**src/rtl/envelope_pkg.sv**
```systemverilog
// Shared types and constants for the ADSR envelope generator.
package envelope_pkg;

    typedef enum logic [2:0] {
        ENV_OFF     = 3'd0,
        ENV_ATTACK  = 3'd1,
        ENV_DECAY   = 3'd2,
        ENV_SUSTAIN = 3'd3,
        ENV_RELEASE = 3'd4
    } env_state_t;

    // Divisor exponent for the optional exponential release tail (acc >> 5).
    localparam int EXP_SHIFT = 5;

    function automatic logic [63:0] acc_max(input int bits);
        return (64'd1 << bits) - 64'd1;
    endfunction

endpackage

```
**src/rtl/env_sat_step.sv**
```systemverilog
// Saturating add/sub of an operand into an accumulator; limit flags a clamp or an exact hit.
// Purely combinational, no backpressure.
module env_sat_step #(
    parameter int ACC_BITS = 16,
    parameter int OP_BITS  = 16
) (
    input  logic [ACC_BITS-1:0] acc,
    input  logic [OP_BITS-1:0]  op,
    input  logic                sub,
    output logic [ACC_BITS-1:0] result,
    output logic                limit
);
    import envelope_pkg::*;

    // One guard bit above the wider operand catches both carry-out and borrow.
    localparam int W = ((OP_BITS > ACC_BITS) ? OP_BITS : ACC_BITS) + 1;
    localparam logic [W-1:0]        MAX_X = W'(acc_max(ACC_BITS));
    localparam logic [ACC_BITS-1:0] MAX   = ACC_BITS'(acc_max(ACC_BITS));

    logic [W-1:0] acc_x;
    logic [W-1:0] op_x;
    logic [W-1:0] res_x;

    assign acc_x = W'(acc);
    assign op_x  = W'(op);
    assign res_x = sub ? (acc_x - op_x) : (acc_x + op_x);

    always_comb begin
        result = '0;
        limit  = 1'b0;
        if (sub) begin
            limit  = res_x[W-1] || (res_x == '0);
            result = res_x[W-1] ? '0 : res_x[ACC_BITS-1:0];
        end else begin
            limit  = (res_x >= MAX_X);
            result = limit ? MAX : res_x[ACC_BITS-1:0];
        end
    end

endmodule

```
**src/rtl/envelope_generator.sv**
```systemverilog
// ADSR envelope: gate-driven five-state ramp, advances one step per tick; amplitude valid the clk after a tick.
// No backpressure. `ENVELOPE_EXP_RELEASE_EN selects an exponential-ish release tail instead of linear.
module envelope_generator #(
    parameter int ACC_BITS       = 16,
    parameter int RATE_BITS      = 16,
    parameter int AMPLITUDE_BITS = 8
) (
    input  logic                      clk,
    input  logic                      rst,
    input  logic                      tick,
    input  logic                      gate,
    input  logic [RATE_BITS-1:0]      attack_inc,
    input  logic [RATE_BITS-1:0]      decay_inc,
    input  logic [AMPLITUDE_BITS-1:0] sustain,
    input  logic [RATE_BITS-1:0]      release_inc,
    output logic [AMPLITUDE_BITS-1:0] amplitude,
    output logic                      busy
);
    import envelope_pkg::*;

    localparam logic [ACC_BITS-1:0] MAX = ACC_BITS'(acc_max(ACC_BITS));
`ifdef ENVELOPE_EXP_RELEASE_EN
    localparam int OP_BITS = ACC_BITS + 1;
`else
    localparam int OP_BITS = RATE_BITS;
`endif

    env_state_t            state;
    env_state_t            eff_state;
    logic [ACC_BITS-1:0]   acc;
    logic [ACC_BITS-1:0]   sus_acc;
    logic [ACC_BITS-1:0]   step_res;
    logic [OP_BITS-1:0]    step_op;
    logic                  step_sub;
    logic                  step_limit;
    logic                  gate_q;
    logic                  rise;

    assign sus_acc = ACC_BITS'(sustain) << (ACC_BITS - AMPLITUDE_BITS);
    assign rise    = gate && !gate_q;
    // A rising gate performs its first attack step on the same tick, from the current level.
    assign eff_state = rise ? ENV_ATTACK : state;

    always_comb begin
        step_sub = 1'b1;
        step_op  = '0;
        case (eff_state)
            ENV_ATTACK: begin
                step_sub = 1'b0;
                step_op  = OP_BITS'(attack_inc);
            end
            ENV_DECAY:   step_op = OP_BITS'(decay_inc);
`ifdef ENVELOPE_EXP_RELEASE_EN
            ENV_RELEASE: step_op = OP_BITS'(acc >> EXP_SHIFT) + OP_BITS'(release_inc);
`else
            ENV_RELEASE: step_op = OP_BITS'(release_inc);
`endif
            default: ;
        endcase
    end

    env_sat_step #(
        .ACC_BITS (ACC_BITS),
        .OP_BITS  (OP_BITS)
    ) u_step (
        .acc    (acc),
        .op     (step_op),
        .sub    (step_sub),
        .result (step_res),
        .limit  (step_limit)
    );

    always_ff @(posedge clk) begin
        if (rst) begin
            state  <= ENV_OFF;
            acc    <= '0;
            gate_q <= 1'b0;
        end else if (tick) begin
            gate_q <= gate;
            if (!gate && (state inside {ENV_ATTACK, ENV_DECAY, ENV_SUSTAIN})) begin
                state <= ENV_RELEASE;
            end else begin
                case (eff_state)
                    ENV_OFF: acc <= '0;
                    ENV_ATTACK: begin
                        state <= ENV_ATTACK;
                        if (attack_inc == '0) begin
                            acc   <= MAX;
                            state <= ENV_DECAY;
                        end else begin
                            acc <= step_res;
                            if (step_limit) state <= ENV_DECAY;
                        end
                    end
                    ENV_DECAY: begin
                        // An underflowing step saturates to 0, which always lands at or below sustain.
                        if (decay_inc == '0 || step_res <= sus_acc) begin
                            acc   <= sus_acc;
                            state <= ENV_SUSTAIN;
                        end else begin
                            acc <= step_res;
                        end
                    end
                    ENV_SUSTAIN: acc <= sus_acc;
                    ENV_RELEASE: begin
                        if (release_inc == '0) begin
                            acc   <= '0;
                            state <= ENV_OFF;
                        end else begin
                            acc <= step_res;
                            if (step_limit) state <= ENV_OFF;
                        end
                    end
                    default: begin
                        acc   <= '0;
                        state <= ENV_OFF;
                    end
                endcase
            end
        end
    end

    assign amplitude = acc[ACC_BITS-1 -: AMPLITUDE_BITS];
    assign busy      = (state != ENV_OFF);

endmodule

```
**config.mk**
```make
export PLATFORM = asap7
export DESIGN_NAME = envelope_generator
export DESIGN_NICKNAME = d
export VERILOG_FILES = /design/src/rtl/envelope_pkg.sv /design/src/rtl/env_sat_step.sv /design/src/rtl/envelope_generator.sv
export SDC_FILE = /design/constraint.sdc
export NUM_CORES = 1
export LEC_CHECK = 0
export BUFFER_PORTS_ARGS = -buffer_cell BUFx2_ASAP7_75t_R
export CORE_ASPECT_RATIO = 1.2
export CORE_MARGIN = 1
export CORE_UTILIZATION = 30
export CORNER = WC
export DETAILED_ROUTE_END_ITERATION = 8
export HOLD_SLACK_MARGIN = 8.0
export PLACE_DENSITY = 0.49
export SETUP_SLACK_MARGIN = 40.0
export SYNTH_ARGS = -nofsm -noshare
export SYNTH_HDL_FRONTEND = slang
export SYNTH_SLANG_ARGS = --single-unit
```
**constraint.sdc**
```tcl
# times in ps, capacitances in fF
create_clock -name clk -period 1150 [get_ports clk]
set_clock_uncertainty 20 [all_clocks]
set_input_delay 0 -clock clk [delete_from_list [all_inputs] [get_ports clk]]
set_output_delay 0 -clock clk [all_outputs]
set_load 5 [all_outputs]
```
# --- After elaboration in Yosys (flattened, before gate mapping) ---
# Cells that the tools add are included.
totals:
  in_bits: 60
  register_bits: 20
  out_inout_bits: 9
  word_cells: 52
op_classes:
  muxes: 18
  n_eq_ne: 10
  n_bitwise: 1
  reduce_logical: 16
  addsub: 2
  order_cmp: 2
op_table:
  columns: ["cell", "count"]
  rows:
  - ["$mux W16", 6]
  - ["$pmux W16 S4", 1]
  - ["$logic_not A16 Y1", 3]
  - ["$pmux W16 S3", 1]
  - ["$add A16 B16 Y17", 1]
  - ["$ge A17 B16 Y1 const B", 1]
  - ["$logic_not A17 Y1", 1]
  - ["$mux W17", 1]
  - ["$sub A16 B16 Y17", 1]
  - ["$le A16 B16 Y1", 1]
  - ["$mux W3", 5]
  - ["$eq A3 B2 Y1 const B", 4]
  - ["$pmux W3 S4", 1]
  - ["$eq A3 B1 Y1 const B", 2]
  - ["$reduce_bool A3 Y1", 2]
  - ["$mux W2", 2]
  - ["$ne A4 B4 Y1 const B", 1]
  - ["$reduce_and A4 Y1", 1]
  - ["$eq A3 B3 Y1 const B", 1]
  - ["$logic_not A3 Y1", 1]
  - ["$ne A3 B3 Y1 const B", 1]
  - ["$logic_and A1 B1 Y1", 2]
  - ["$logic_not A1 Y1", 2]
  - ["$logic_or A1 B1 Y1", 2]
  - ["other kinds (5)", 5]

# --- Longest topological paths before layout ---
# Gate-level depths: netlist of the first run.
logic_depth:
  word_depth: 15
  mapped_depth: 25
  mapped_depth_nobuf: 20

# --- Cells and area by module ---
# Synthesis of the first run repeated with hierarchy kept, for this count alone.
hier_totals:
  hier_cells: 557
  hier_area_um2: 62.009
by_module_without_submodules:
  columns: ["module", "area_per_inst_um2", "seq_area_each_um2", "instances", "cells_per_inst"]
  rows:
  - ["env_sat_step", 32.470, 0.000, 1, 301]
  - ["envelope_generator", 29.539, 5.832, 1, 256]

# --- Worst setup path after synthesis of the first run ---
# OpenSTA, ideal clock, no wires.
synth_path:
  kind: "register -> register"
  start: "register state[2]"
  end: "register acc[10]"
  setup_time_ps: 27.3
  setup_slack_ps: -135.2
  synth_period_minus_slack_ps: 1285.2
  stages_incl_launch_ff: 25
  path_buffers: 5
  required_ps: 1102.7
  t_arrival_ps: 1237.9
  path_cell_list: "DFFHQNx1 -> NAND2x1 -> OAI21x1 -> BUFx3 -> BUFx6f -> BUFx2 -> BUFx2 -> AND2x2 -> AO21x1 -> FAx1 -> XNOR2x2 -> XNOR2x2 -> OR4x1 -> AO21x1 -> AO211x2 -> OR4x1 -> OR5x1 -> OR5x1 -> AND4x1 -> OR5x1 -> OR2x2 -> NAND3x2 -> AO21x1 -> OA211x2 -> BUFx3"
synth_between:
  elab_chain_cells: 12
  word_cells_on_any_way: 26
  classes_between: "add/sub (2); order compare (2); eq/ne (7); mux (10); bitwise (1); reduce/logical (4)"
synth_lines:
  columns: ["item", "line_no", "source"]
  rows:
  - ["start: declaration", "envelope_generator.sv:28", "env_state_t state;"]
  - ["start signal: assignment", "envelope_generator.sv:75", "state <= ENV_OFF;"]
  - ["start signal: assignment", "envelope_generator.sv:81", "state <= ENV_RELEASE;"]
  - ["start signal: assignment", "envelope_generator.sv:86", "state <= ENV_ATTACK;"]
  - ["$mux W3", "envelope_generator.sv:42", "assign eff_state = rise ? ENV_ATTACK : state;"]
  - ["$eq A3 B3 Y1, or another cell as far along", "envelope_generator.sv:47, envelope_generator.sv:83", null]
  - ["$pmux W16 S3", "envelope_generator.sv:47", "case (eff_state)"]
  - ["$sub A16 B16 Y17 / $add A16 B16 Y17 (equally long branches)", "env_sat_step.sv:26", "assign res_x = sub ? (acc_x - op_x) : (acc_x + op_x);"]
  - ["$mux W17", "env_sat_step.sv:26", null]
  - ["$ge A17 B16 Y1", "env_sat_step.sv:35", "limit = (res_x >= MAX_X);"]
  - ["$mux W16", "env_sat_step.sv:36", "result = limit ? MAX : res_x[ACC_BITS-1:0];"]
  - ["$mux W16", "env_sat_step.sv:31", "if (sub) begin"]
  - ["$le A16 B16 Y1", "envelope_generator.sv:97", "if (decay_inc == '0 || step_res <= sus_acc) begin"]
  - ["$logic_or A1 B1 Y1", "envelope_generator.sv:97", null]
  - ["$mux W16", "envelope_generator.sv:97", null]
  - ["$pmux W16 S4", "envelope_generator.sv:83", "case (eff_state)"]
  - ["end signal: assignment", "envelope_generator.sv:98", "acc <= sus_acc;"]
  - ["end signal: assignment", "envelope_generator.sv:101", "acc <= step_res;"]
  - ["end signal: assignment", "envelope_generator.sv:104", "ENV_SUSTAIN: acc <= sus_acc;"]
  - ["end: declaration", "envelope_generator.sv:30", "logic [ACC_BITS-1:0] acc;"]
# Several ways; a longest one is shown, not always the timed one.
# A chain may end at the register's enable or synchronous reset.

# --- Final worst setup path of the first run ---
layout_path:
  start: "register state[2]"
  end: "register acc[1]"
# Same word-level chain as after synthesis.

==> flow_summary.ini, run 1 <==
[run_status]
outcome = finished, violations left
failed_checks = setup timing

[critical_path]
crit_fanout = 11
cp.required_ps = 1197
crit_arrival_ps = 1281
endpoint_kind = flop
critPathKind = reg -> reg
start_kind = flop

[die]
dieArea_sq_um = 346.4
core-area_sq_um = 273.5
start_util_pct = 30.24
die_x_microns = 17.16
rows = 67
die_h_microns = 20.19
num_io_pins = 69

[yosys]
ys_warn_count = 1
yosysMostFrequentCell = AO21x1
ys_seq_elements = 20
synth_top_area_share_pct = 7.051
synth_area_leader_cell = DFFHQNx1
synth_cell_types = 43
async_flop_share_pct = 0
ys_seq_area_share_pct = 7.051
syn-cell-area_sq_um = 82.71
synth.top_cells.by_area = DFFHQNx1, AO21x1, AOI221x1, AO221x1, NAND2x1
syn_inst = 716
synth_fp_nets = 777
synth_ff_type = DFFHQNx1
avgSynthCellArea_sq_um = 0.1155
netlist_top_cells_count = AO21x1, NAND2x1, AND3x1, AND2x2

[global_routing]
grt_max_degree = 25
gr-total-overflow = 0
grt_use_total_pct = 8.399
grt_pass1_vias = 7564
grt_pass1_wl_microns = 3829

[flow_run]
maxCapViolCount = 0

[clocking]
clockBufferDepth = 2
cts_tree = built
numCtsBuffers = 3
cts.sinks = 20
clk_pin_slew_ps = 43
root_buffer = BUFx4
htreeDepth = 1
clock_latency_ps = 79

[place]
dp_hpwl_microns = 2116
pre_cts_slack_ps = -90.10
io_buffers = 68
gp_congestion = 0.6055
placed_cells = 1078
placed_cell_area_sq_um = 103.9

[power]
vdd_drop_max_mv = 0.6697
leakage_nw = 1256
power_density_nw_per_um2 = 2380

[sta]
timing.hold.ws_ps = 9.876
hold_violations = 0
fin_ws_ps = -84.73
finalSetupViolations = 18
rsz0062_at_grt = yes
fin_crit_sh_pct = 107.4
worst_pin_slew_ps = 157.7
clock.fmax_mhz = 809.9
relSlewSlack_pct = 50.73
setup_tns_ps = -1344
period_minus_slack_ps = 1235
slew_viol_final = 0

[detailed_routing]
vias_per_cell = 7.510
wl_per_cell_microns = 2.239
drtPass1Iterations = 4
wl_m2_microns = 1004
ant_nets = 0
wl_m4_microns = 163
via_count = 8344
drcViolationCount = 0
wl_m3_microns = 1277
drt-total-wl_microns = 2487
drtIter0Drc = 175

[cells_and_area]
drive_gt1_share_pct = 50.97
n_antenna_cell = 0
final_cell_count_no_fill = 1111
final_cell_area_sq_um = 106.9
layout.nets = 1039
syn2layout_area_growth_pct = 29.21

[hold_path]
hp-class = in -> reg
layout by cell type, fill, tap and decap left out, types with 29 or more instances in the layout:
cell / n
BUFx2: 267
AND3x1: 51
OA211x2: 29
AO221x1: 32
AO21x1: 65
BUFx3: 34
OR3x1: 31
NAND2x1: 52
INVx1: 35
AND2x2: 46
flip-flops by register name, indices dropped and copies added (netlist names):
name and cells:
gate_q 1, state 3, acc 16
metrics by stage:
step | util [%] | total power [mW]
after floorplan | - | 0.1825
after global placement | 38.00 | 0.2407
after detailed placement | 38.00 | 0.2408
after CTS | 38.84 | 0.2519
after global routing | 39.07 | 0.2650
final | 39.07 | 0.2543
final timing paths:
check,slack [ps],depth (start not counted),to,from
hold reg to reg,71,1,acc[1],acc[1]
setup reg to reg,-85,22,acc[1],state[2]
hold / removal,10,4,acc[12],sustain[4]
setup / recovery,-85,22,acc[1],state[2]
routing by layer:
| layer | global-route usage [%] | share of wire [%] |
|---|---|---|
| M2 | 19.13 | 40 |
| M5 | 1.044 | 1.3 |
| M3 | 18.06 | 51 |
| M4 | 1.841 | 6.6 |
| M7 | 0.1471 | 0.20 |
| M6 | 0.1447 | 0.16 |
cells by family (layout without fill, tap and decap cells):
kind of cell,after synthesis,in the layout,share of synthesized area (%)
adders and majority gates,10,10,1.675
xor gates and xnor gates,12,12,2.327
and+or+nand+nor,315,316,37.39
buffers and inverters,91,351,7.545
DFF,20,20,7.051
AOI/OAI and AO/OA,268,268,44.02
layout make-up:
class / count / area, sq um
clock buffers: 3 / 0.3062
clock inverters: 1 / 0.07290
fillers: 1473 / 166.6
inverters: 35 / 1.531
multi-input cells: 606 / 71.21
flip-flops and latches: 20 / 5.832
well taps: 134 / 3.907
repair buffers: 312 / 24.01
power breakdown:
part / switching, mW / internal, mW / leakage, nW / total, mW
Clock: 0.00584 / 0.00399 / 6.01 / 0.00984
Combinational: 0.107 / 0.113 / 1190 / 0.221
Sequential: 0.00389 / 0.0195 / 55.2 / 0.0234
worst max-delay path, cell delays in order (launching register included):
cell	delay (ps)
DFFHQNx1	109
NAND2x1	43
OAI21x1	35
BUFx3	50
AO221x1	55
OR5x1	87
OR3x2	77
BUFx2	43
NAND2x1	16
AO221x1	58
BUFx3	41
NAND3x1	15
OA211x2	56
OA211x2	58
OR4x1	58
OR5x1	81
AND4x1	37
OR5x1	82
BUFx3	34
OA211x2	64
NAND2x2	39
AO21x1	35
AOI221x1	22
repair_timing:
action	CTS	global route
gates cloned	1	1
resized for setup	5	8
endpoints found under the hold margin	18	1
setup endpoints to repair	19	19
hold buffers	20	1
pin swaps	7	18
setup buffers	4	2
Note: power is estimated with default switching activity, not from simulation.
==> inputs of run 2 (changes only) <==
--- a/config.mk
+++ b/config.mk
@@ -13,7 +13,6 @@
 export DETAILED_ROUTE_END_ITERATION = 8
 export HOLD_SLACK_MARGIN = 8.0
 export PLACE_DENSITY = 0.49
-export SETUP_SLACK_MARGIN = 40.0
 export SYNTH_ARGS = -nofsm -noshare
 export SYNTH_HDL_FRONTEND = slang
 export SYNTH_SLANG_ARGS = --single-unit
==> run 2 against run 1 <==
- the flow still finishes with violations (setup timing)
- sequential power barely moved
- setup slack improved by 4.1 ps
- largest power group unchanged
- critical path type unchanged
- largest cell class unchanged
- first-iteration DRC count fell by 1.1%
- clock power is essentially flat
- via count hardly changed
- maximum frequency up 0.33%
- core utilization up 0.12 points
==> flow_summary.ini, run 2 (synthesis results as in run 1) <==
[global_routing]
grt_use_m2_pct = 19.13
grt_pass1_wl_microns = 3829
m4_usage_pct = 1.841
grt_max_degree = 25
grt.m3_usage_pct = 18.06
gr-total-overflow = 0
grt_use_total_pct = 8.399
grt_busiest_layer = M2
grt_pass1_vias = 7566

[die]
start_util_pct = 30.24
core-area_sq_um = 273.5
rows = 67
die_x_microns = 17.16
num_io_pins = 69
die_h_microns = 20.19
dieArea_sq_um = 346.4

[clocking]
cts_tree = built
numCtsBuffers = 3
clockBufferDepth = 2
htreeDepth = 1
clk_pin_slew_ps = 42
clock_latency_ps = 79
cts.sinks = 20
root_buffer = BUFx4

[sta]
fin_ws_ps = -80.68
fin_crit_sh_pct = 107.0
clock.fmax_mhz = 812.6
rsz0062_at_grt = yes
relSlewSlack_pct = 50.85
worst_pin_slew_ps = 157.3
period_minus_slack_ps = 1231
slew_viol_final = 0
finalSetupViolations = 18
timing.hold.ws_ps = 11.16
hold_violations = 0

[critical_path]
r2r_start = gate_q
start_kind = flop
crit_fanout = 5
critPathKind = reg -> reg
critPathTopFamily = simple AND/OR/NAND/NOR gates
worstSetupStartpoint = gate_q
path_cells = NAND2x2 > AND4x2 > BUFx3 > AOI221x1 > XNOR2x2 > AO21x2 > FAx1 > XNOR2x2 > XNOR2x2 > OR4x1 > AO21x1 > AO211x2 > OR4x1 > OR5x1 > OR5x1 > AND4x1 > OR5x1 > BUFx3 > OA211x2 > NAND2x2 > AO21x1 > AOI221x1
endpoint_kind = flop
slowest_delay_ps = 107
cp-endpoint = acc[1]
worstRegToRegCells = 22
rrSetupSlack_ps = -81
cpMaxStageDelayCell = DFFHQNx1
r2r_end = acc[1]
cp.required_ps = 1197
crit_cells = 22
crit_arrival_ps = 1278
path_buf_inv = 2

[place]
dp_hpwl_microns = 2116
gp_congestion = 0.6055
placed_cell_area_sq_um = 103.9
io_buffers = 68

[cells_and_area]
syn2layout_area_growth_pct = 29.61
largest_register = acc
final_cell_area_sq_um = 107.2
layout_commonest_cell = BUFx2
layout_common_cells = BUFx2, AO21x1, NAND2x1
utilization_pct = 39.20
drive_gt1_share_pct = 51.63
biggestRegsByFlops = acc x16, state x3, gate_q x1
largest_reg_flops = 16
layout.nets = 1042
n_antenna_cell = 0

[detailed_routing]
wl_m4_microns = 156
via_count = 8352
vias_per_cell = 7.497
wl_per_cell_microns = 2.240
wl_m2_microns = 1015
drtPass1Iterations = 4
drt-total-wl_microns = 2495
drtIter0Drc = 173
ant_nets = 0
wl_m3_microns = 1277
drcViolationCount = 0

[power]
leakage_nw = 1262
swShare_pct = 45.81
power_density_nw_per_um2 = 2382
p_comb_share_pct = 87.0
power_mw = 0.2553
p_int_mw = 0.1371
power.share.clock_pct = 3.9
vdd_drop_max_mv = 0.6710
power_switching_mw = 0.1170
p_seq_share_pct = 9.2

[run_status]
failed_checks = setup timing
outcome = finished, violations left

[hold_path]
hp-class = in -> reg

[flow_run]
maxCapViolCount = 0
## run 2: cell types whose count changed in the layout (fill, tap and decap cells not counted), sizes merged
cell,before,now
BUF,315,318
## run 2: how the worst min path moves through the flow
stage | startpoint | endpoint | slack [ps] | cells after the start
after floorplan | tick | state[2] | 13 | 3
after global placement | sustain[7] | acc[15] | 51 | 3
after detailed placement | sustain[7] | acc[15] | 52 | 3
after CTS | sustain[6] | acc[14] | 9 | 4
after global routing | sustain[4] | acc[12] | 10 | 4
final | sustain[4] | acc[12] | 11 | 4
## run 2: repair_timing
action,in CTS,in global routing
hold buffers,20,1
gates cloned,1,1
setup buffers,4,5
endpoints found under the hold margin,18,1
gates resized for setup,5,12
pin swaps,6,11
setup endpoints to repair,18,19
## run 2: final cells by class
| cell class | count | area (sq um) |
|---|---|---|
| clock buffer | 3 | 0.3062 |
| clock inverter | 1 | 0.07290 |
| fill | 1476 | 166.3 |
| inverter | 35 | 1.531 |
| multi-input combinational | 606 | 71.33 |
| sequential | 20 | 5.832 |
| tap | 134 | 3.907 |
| timing repair buffer | 315 | 24.23 |
## run 2: power groups by stage
| stage | Clock [mW] | Sequential [mW] | Combinational [mW] |
|---|---|---|---|
| floorplan | 0 | 0.0223 | 0.160 |
| global placement | 0 | 0.0241 | 0.217 |
| detailed placement | 0 | 0.0239 | 0.217 |
| CTS | 0.00993 | 0.0233 | 0.219 |
| global route | 0.0104 | 0.0236 | 0.232 |
| finish | 0.00983 | 0.0234 | 0.222 |
## run 2: worst reg2reg max path, delay by kind of cell (launching register included)
family	cells	stage delay [ps]
DFF	1	107
and+or+nand+nor	9	512
buffers and inverters	2	76
adders and majority gates	1	53
AOI/OAI and AO/OA	7	284
xor gates and xnor gates	3	167
## run 2: routing by layer
layer | share of wire (%) | vias up
M3 | 51 | 305
M6 | 0.16 | 4
M7 | 0.32 | -
M2 | 41 | 4653
M1 | - | 3350
M5 | 1.3 | 4
M4 | 6.3 | 36
## run 2: through the flow
step           TNS, ps  std cells  worst slack [ps]
2_1_floorplan    -1265        716            -97.47
3_3_place_gp     -1344       1078            -80.60
3_5_place_dp     -1474       1078            -90.10
4_1_cts          -1355       1107            -80.25
5_1_grt          -1942       1114            -117.1
6_report         -1307       1114            -80.68
==> inputs of run 3 (changes only) <==
--- a/config.mk
+++ b/config.mk
@@ -12,7 +12,9 @@
 export CORNER = WC
 export DETAILED_ROUTE_END_ITERATION = 8
 export HOLD_SLACK_MARGIN = 8.0
-export PLACE_DENSITY = 0.49
+export PLACE_DENSITY = 0.5
 export SYNTH_ARGS = -nofsm -noshare
 export SYNTH_HDL_FRONTEND = slang
+export SYNTH_HIERARCHICAL = 1
+export SYNTH_MINIMUM_KEEP_SIZE = 0
 export SYNTH_SLANG_ARGS = --single-unit
==> run 3 against run 2 <==
- the run still ends with setup timing unresolved
- hold slack worse by 3.0 ps
- maximum frequency down 5.2%
- clock power down 6.2%
- global-route usage down 0.68 points
- critical endpoint is now acc[12]
- largest cell class unchanged
- largest power group unchanged
- highest routed layer is now M5
==> flow_summary.ini, run 3 <==
[cells_and_area]
biggestRegsByFlops = acc x16, state x3, gate_q x1
drive_gt1_share_pct = 56.90
nFillCells = 1096
largest_register = acc
syn2layout_area_growth_pct = 24.34
largest_reg_flops = 16
layout.nets = 779
multi_input_area_sq_um = 48.06
final_cell_area_sq_um = 77.10
n_antenna_cell = 0
layout_commonest_cell = BUFx2
layout_common_cells = BUFx2, INVx1, AND2x2, AO21x1, OA211x2
seq_area_sq_um = 5.832

[yosys]
avgSynthCellArea_sq_um = 0.1113
synth_top_area_share_pct = 9.405
synth_cell_types = 41
synth_comb_area_leader = compound AO/OA/AOI/OAI gates
netlist_top_cells_count = INVx1, AND2x2, AO21x1, BUFx2, OA211x2
async_flop_share_pct = 0
ys_warn_count = 33
synth_ff_type = DFFHQNx1
syn_inst = 557
syn-cell-area_sq_um = 62.01
synth-simple-area-share_pct = 27.02
synth.top_cells.by_area = DFFHQNx1, XNOR2x2, AND2x2, AO21x1, OA211x2
synthAdderAreaFrac_pct = 2.234
synth_area_leader_cell = DFFHQNx1
ys_seq_elements = 20
synth_xor_area_share_pct = 13.10
synth_fp_nets = 618
yosysMostFrequentCell = INVx1
synth_compound_area_share_pct = 34.75
ys_seq_area_share_pct = 9.405

[detailed_routing]
wl_per_cell_microns = 2.090
drt-total-wl_microns = 1741
ant_nets = 0
drcViolationCount = 0
vias_per_cell = 6.947
drtIter0Drc = 146
drtPass1Iterations = 4
via_count = 5787

[die]
die_h_microns = 17.75
start_util_pct = 30.30
num_io_pins = 69
die_x_microns = 15.12
core-area_sq_um = 204.6
rows = 58
dieArea_sq_um = 268.4

[run_status]
failed_checks = setup timing
outcome = finished, violations left

[power]
power_density_nw_per_um2 = 3054
vdd_drop_max_mv = 0.8996
leakage_nw = 915.1

[hold_path]
min_path_cells = 3
worstHoldStart = tick
hp-class = in -> reg

[global_routing]
grt_use_total_pct = 7.716
grt_pass1_wl_microns = 2729
grt_pass1_vias = 5556
gr-total-overflow = 0
grt_max_degree = 18

[sta]
relSlewSlack_pct = 53.53
rsz0062_at_grt = yes
timing.hold.ws_ps = 8.170
period_minus_slack_ps = 1299
worst_pin_slew_ps = 148.7
finalSetupViolations = 19
fin_crit_sh_pct = 112.9
setup_tns_ps = -2653
slew_viol_final = 0
fin_ws_ps = -148.5
clock.fmax_mhz = 770.1
hold_violations = 0

[critical_path]
path_cells = NAND2x1 > AND3x1 > AND2x4 > AO222x2 > OR5x2 > BUFx3 > OAI21x1 > XNOR2x2 > XOR2x2 > OA211x2 > AO31x2 > XNOR2x1 > OR5x1 > OR5x1 > OAI22x1 > AO21x2 > XOR2x2 > AO221x1 > OR4x1 > AO221x1 > NAND2x1 > BUFx3 > AO32x1 > OA211x2
cp.required_ps = 1186
slowest_delay_ps = 113
start_kind = flop
cpMaxStageDelayCell = OR5x2
critPathKind = reg -> reg
r2r_start = gate_q
endpoint_kind = flop
crit_arrival_ps = 1334
crit_fanout = 6
worstSetupStartpoint = gate_q
worstRegToRegCells = 24

[place]
pre_cts_slack_ps = -167.7
placed_cell_area_sq_um = 74.58
dp_hpwl_microns = 1453
io_buffers = 68
gp_congestion = 0.5680

[clocking]
cts.sinks = 20
clock_latency_ps = 76
root_buffer = BUFx4
clockBufferDepth = 2
htreeDepth = 1
cts_tree = built
clk_pin_slew_ps = 36
numCtsBuffers = 3

[flow_run]
maxCapViolCount = 0
==> run 3: changes by cell type in the layout (fill, tap and decap cells not counted), moves of 13 or more <==
cell / before / now
AO221x1: 31 / 10
OR3x1: 31 / 18
AO222x2: 1 / 16
AND3x1: 49 / 14
AOI221x1: 24 / 0
AO21x2: 2 / 15
XNOR2x2: 10 / 25
NAND2x1: 51 / 15
AO211x2: 16 / 1
INVx1: 35 / 64
BUFx2: 270 / 192
BUFx3: 34 / 16
XOR2x2: 2 / 18
AO21x1: 64 / 38
==> run 3: layout make-up <==
cell class | count | share of cell area [%]
multi-input cells | 410 | 62.33
repair buffers | 215 | 21.26
flip-flops and latches | 20 | 7.564
well taps | 116 | 4.387
inverters | 68 | 3.971
clock buffers | 3 | 0.3971
clock inverters | 1 | 0.09455
==> run 3: layer usage <==
metal / wire length (microns) / global-route usage (%)
M2: 693 / 17.42
M6: 0 / 0
M3: 902 / 17.03
M4: 103 / 0.9743
M7: 0 / 0
M5: 41 / 1.532
==> run 3: repair_timing <==
action | 4_1_cts | 5_1_grt
pin swaps | 24 | 7
resized for setup | 11 | 2
hold endpoints to repair | 13 | 0
setup endpoints to repair | 19 | 19
setup buffers | 9 | 9
hold buffers | 6 | 0
==> run 3: path summary, 6_finish.rpt <==
check	slack (ps)	endpoint
worst max-delay path	-149	acc[12]
worst min-delay path	8	gate_q
worst max register to register	-149	acc[12]
worst min register to register	109	acc[1]
==> run 3: worst max-delay path, delay by kind of cell (launching register included) <==
kind | cells | cell delay (ps)
xor+xnor | 4 | 196
buf+inv | 2 | 86
flops | 1 | 95
compound gates | 10 | 440
simple gates | 8 | 435
==> run 3: cell families (layout without fill, tap and decap cells) <==
| group | after synthesis | in the layout |
|---|---|---|
| adder cells (fa/ha/maj) | 10 | 10 |
| AND/OR/NAND/NOR | 174 | 174 |
| flip-flops | 20 | 20 |
| buffers and inverters | 127 | 287 |
| XOR/XNOR | 50 | 50 |
| AO/OA/AOI/OAI | 176 | 176 |
==> run 3: metrics by stage <==
| step | power (mW) | utilization, % | cells |
|---|---|---|---|
| after floorplan | 0.1737 | - | 557 |
| after global placement | 0.2186 | 36.44 | 805 |
| after detailed placement | 0.2185 | 36.44 | 805 |
| after CTS | 0.2336 | 37.31 | 824 |
| after global routing | 0.2462 | 37.67 | 833 |
| final | 0.2355 | 37.67 | 833 |
==> run 3: where the power goes <==
group / leakage (nW) / switching (mW) / internal (mW) / total [mW]
Clock: 6.01 / 0.00523 / 0.00398 / 0.00922
Combinational: 855 / 0.0945 / 0.109 / 0.205
Sequential: 54.6 / 0.00126 / 0.0202 / 0.0215
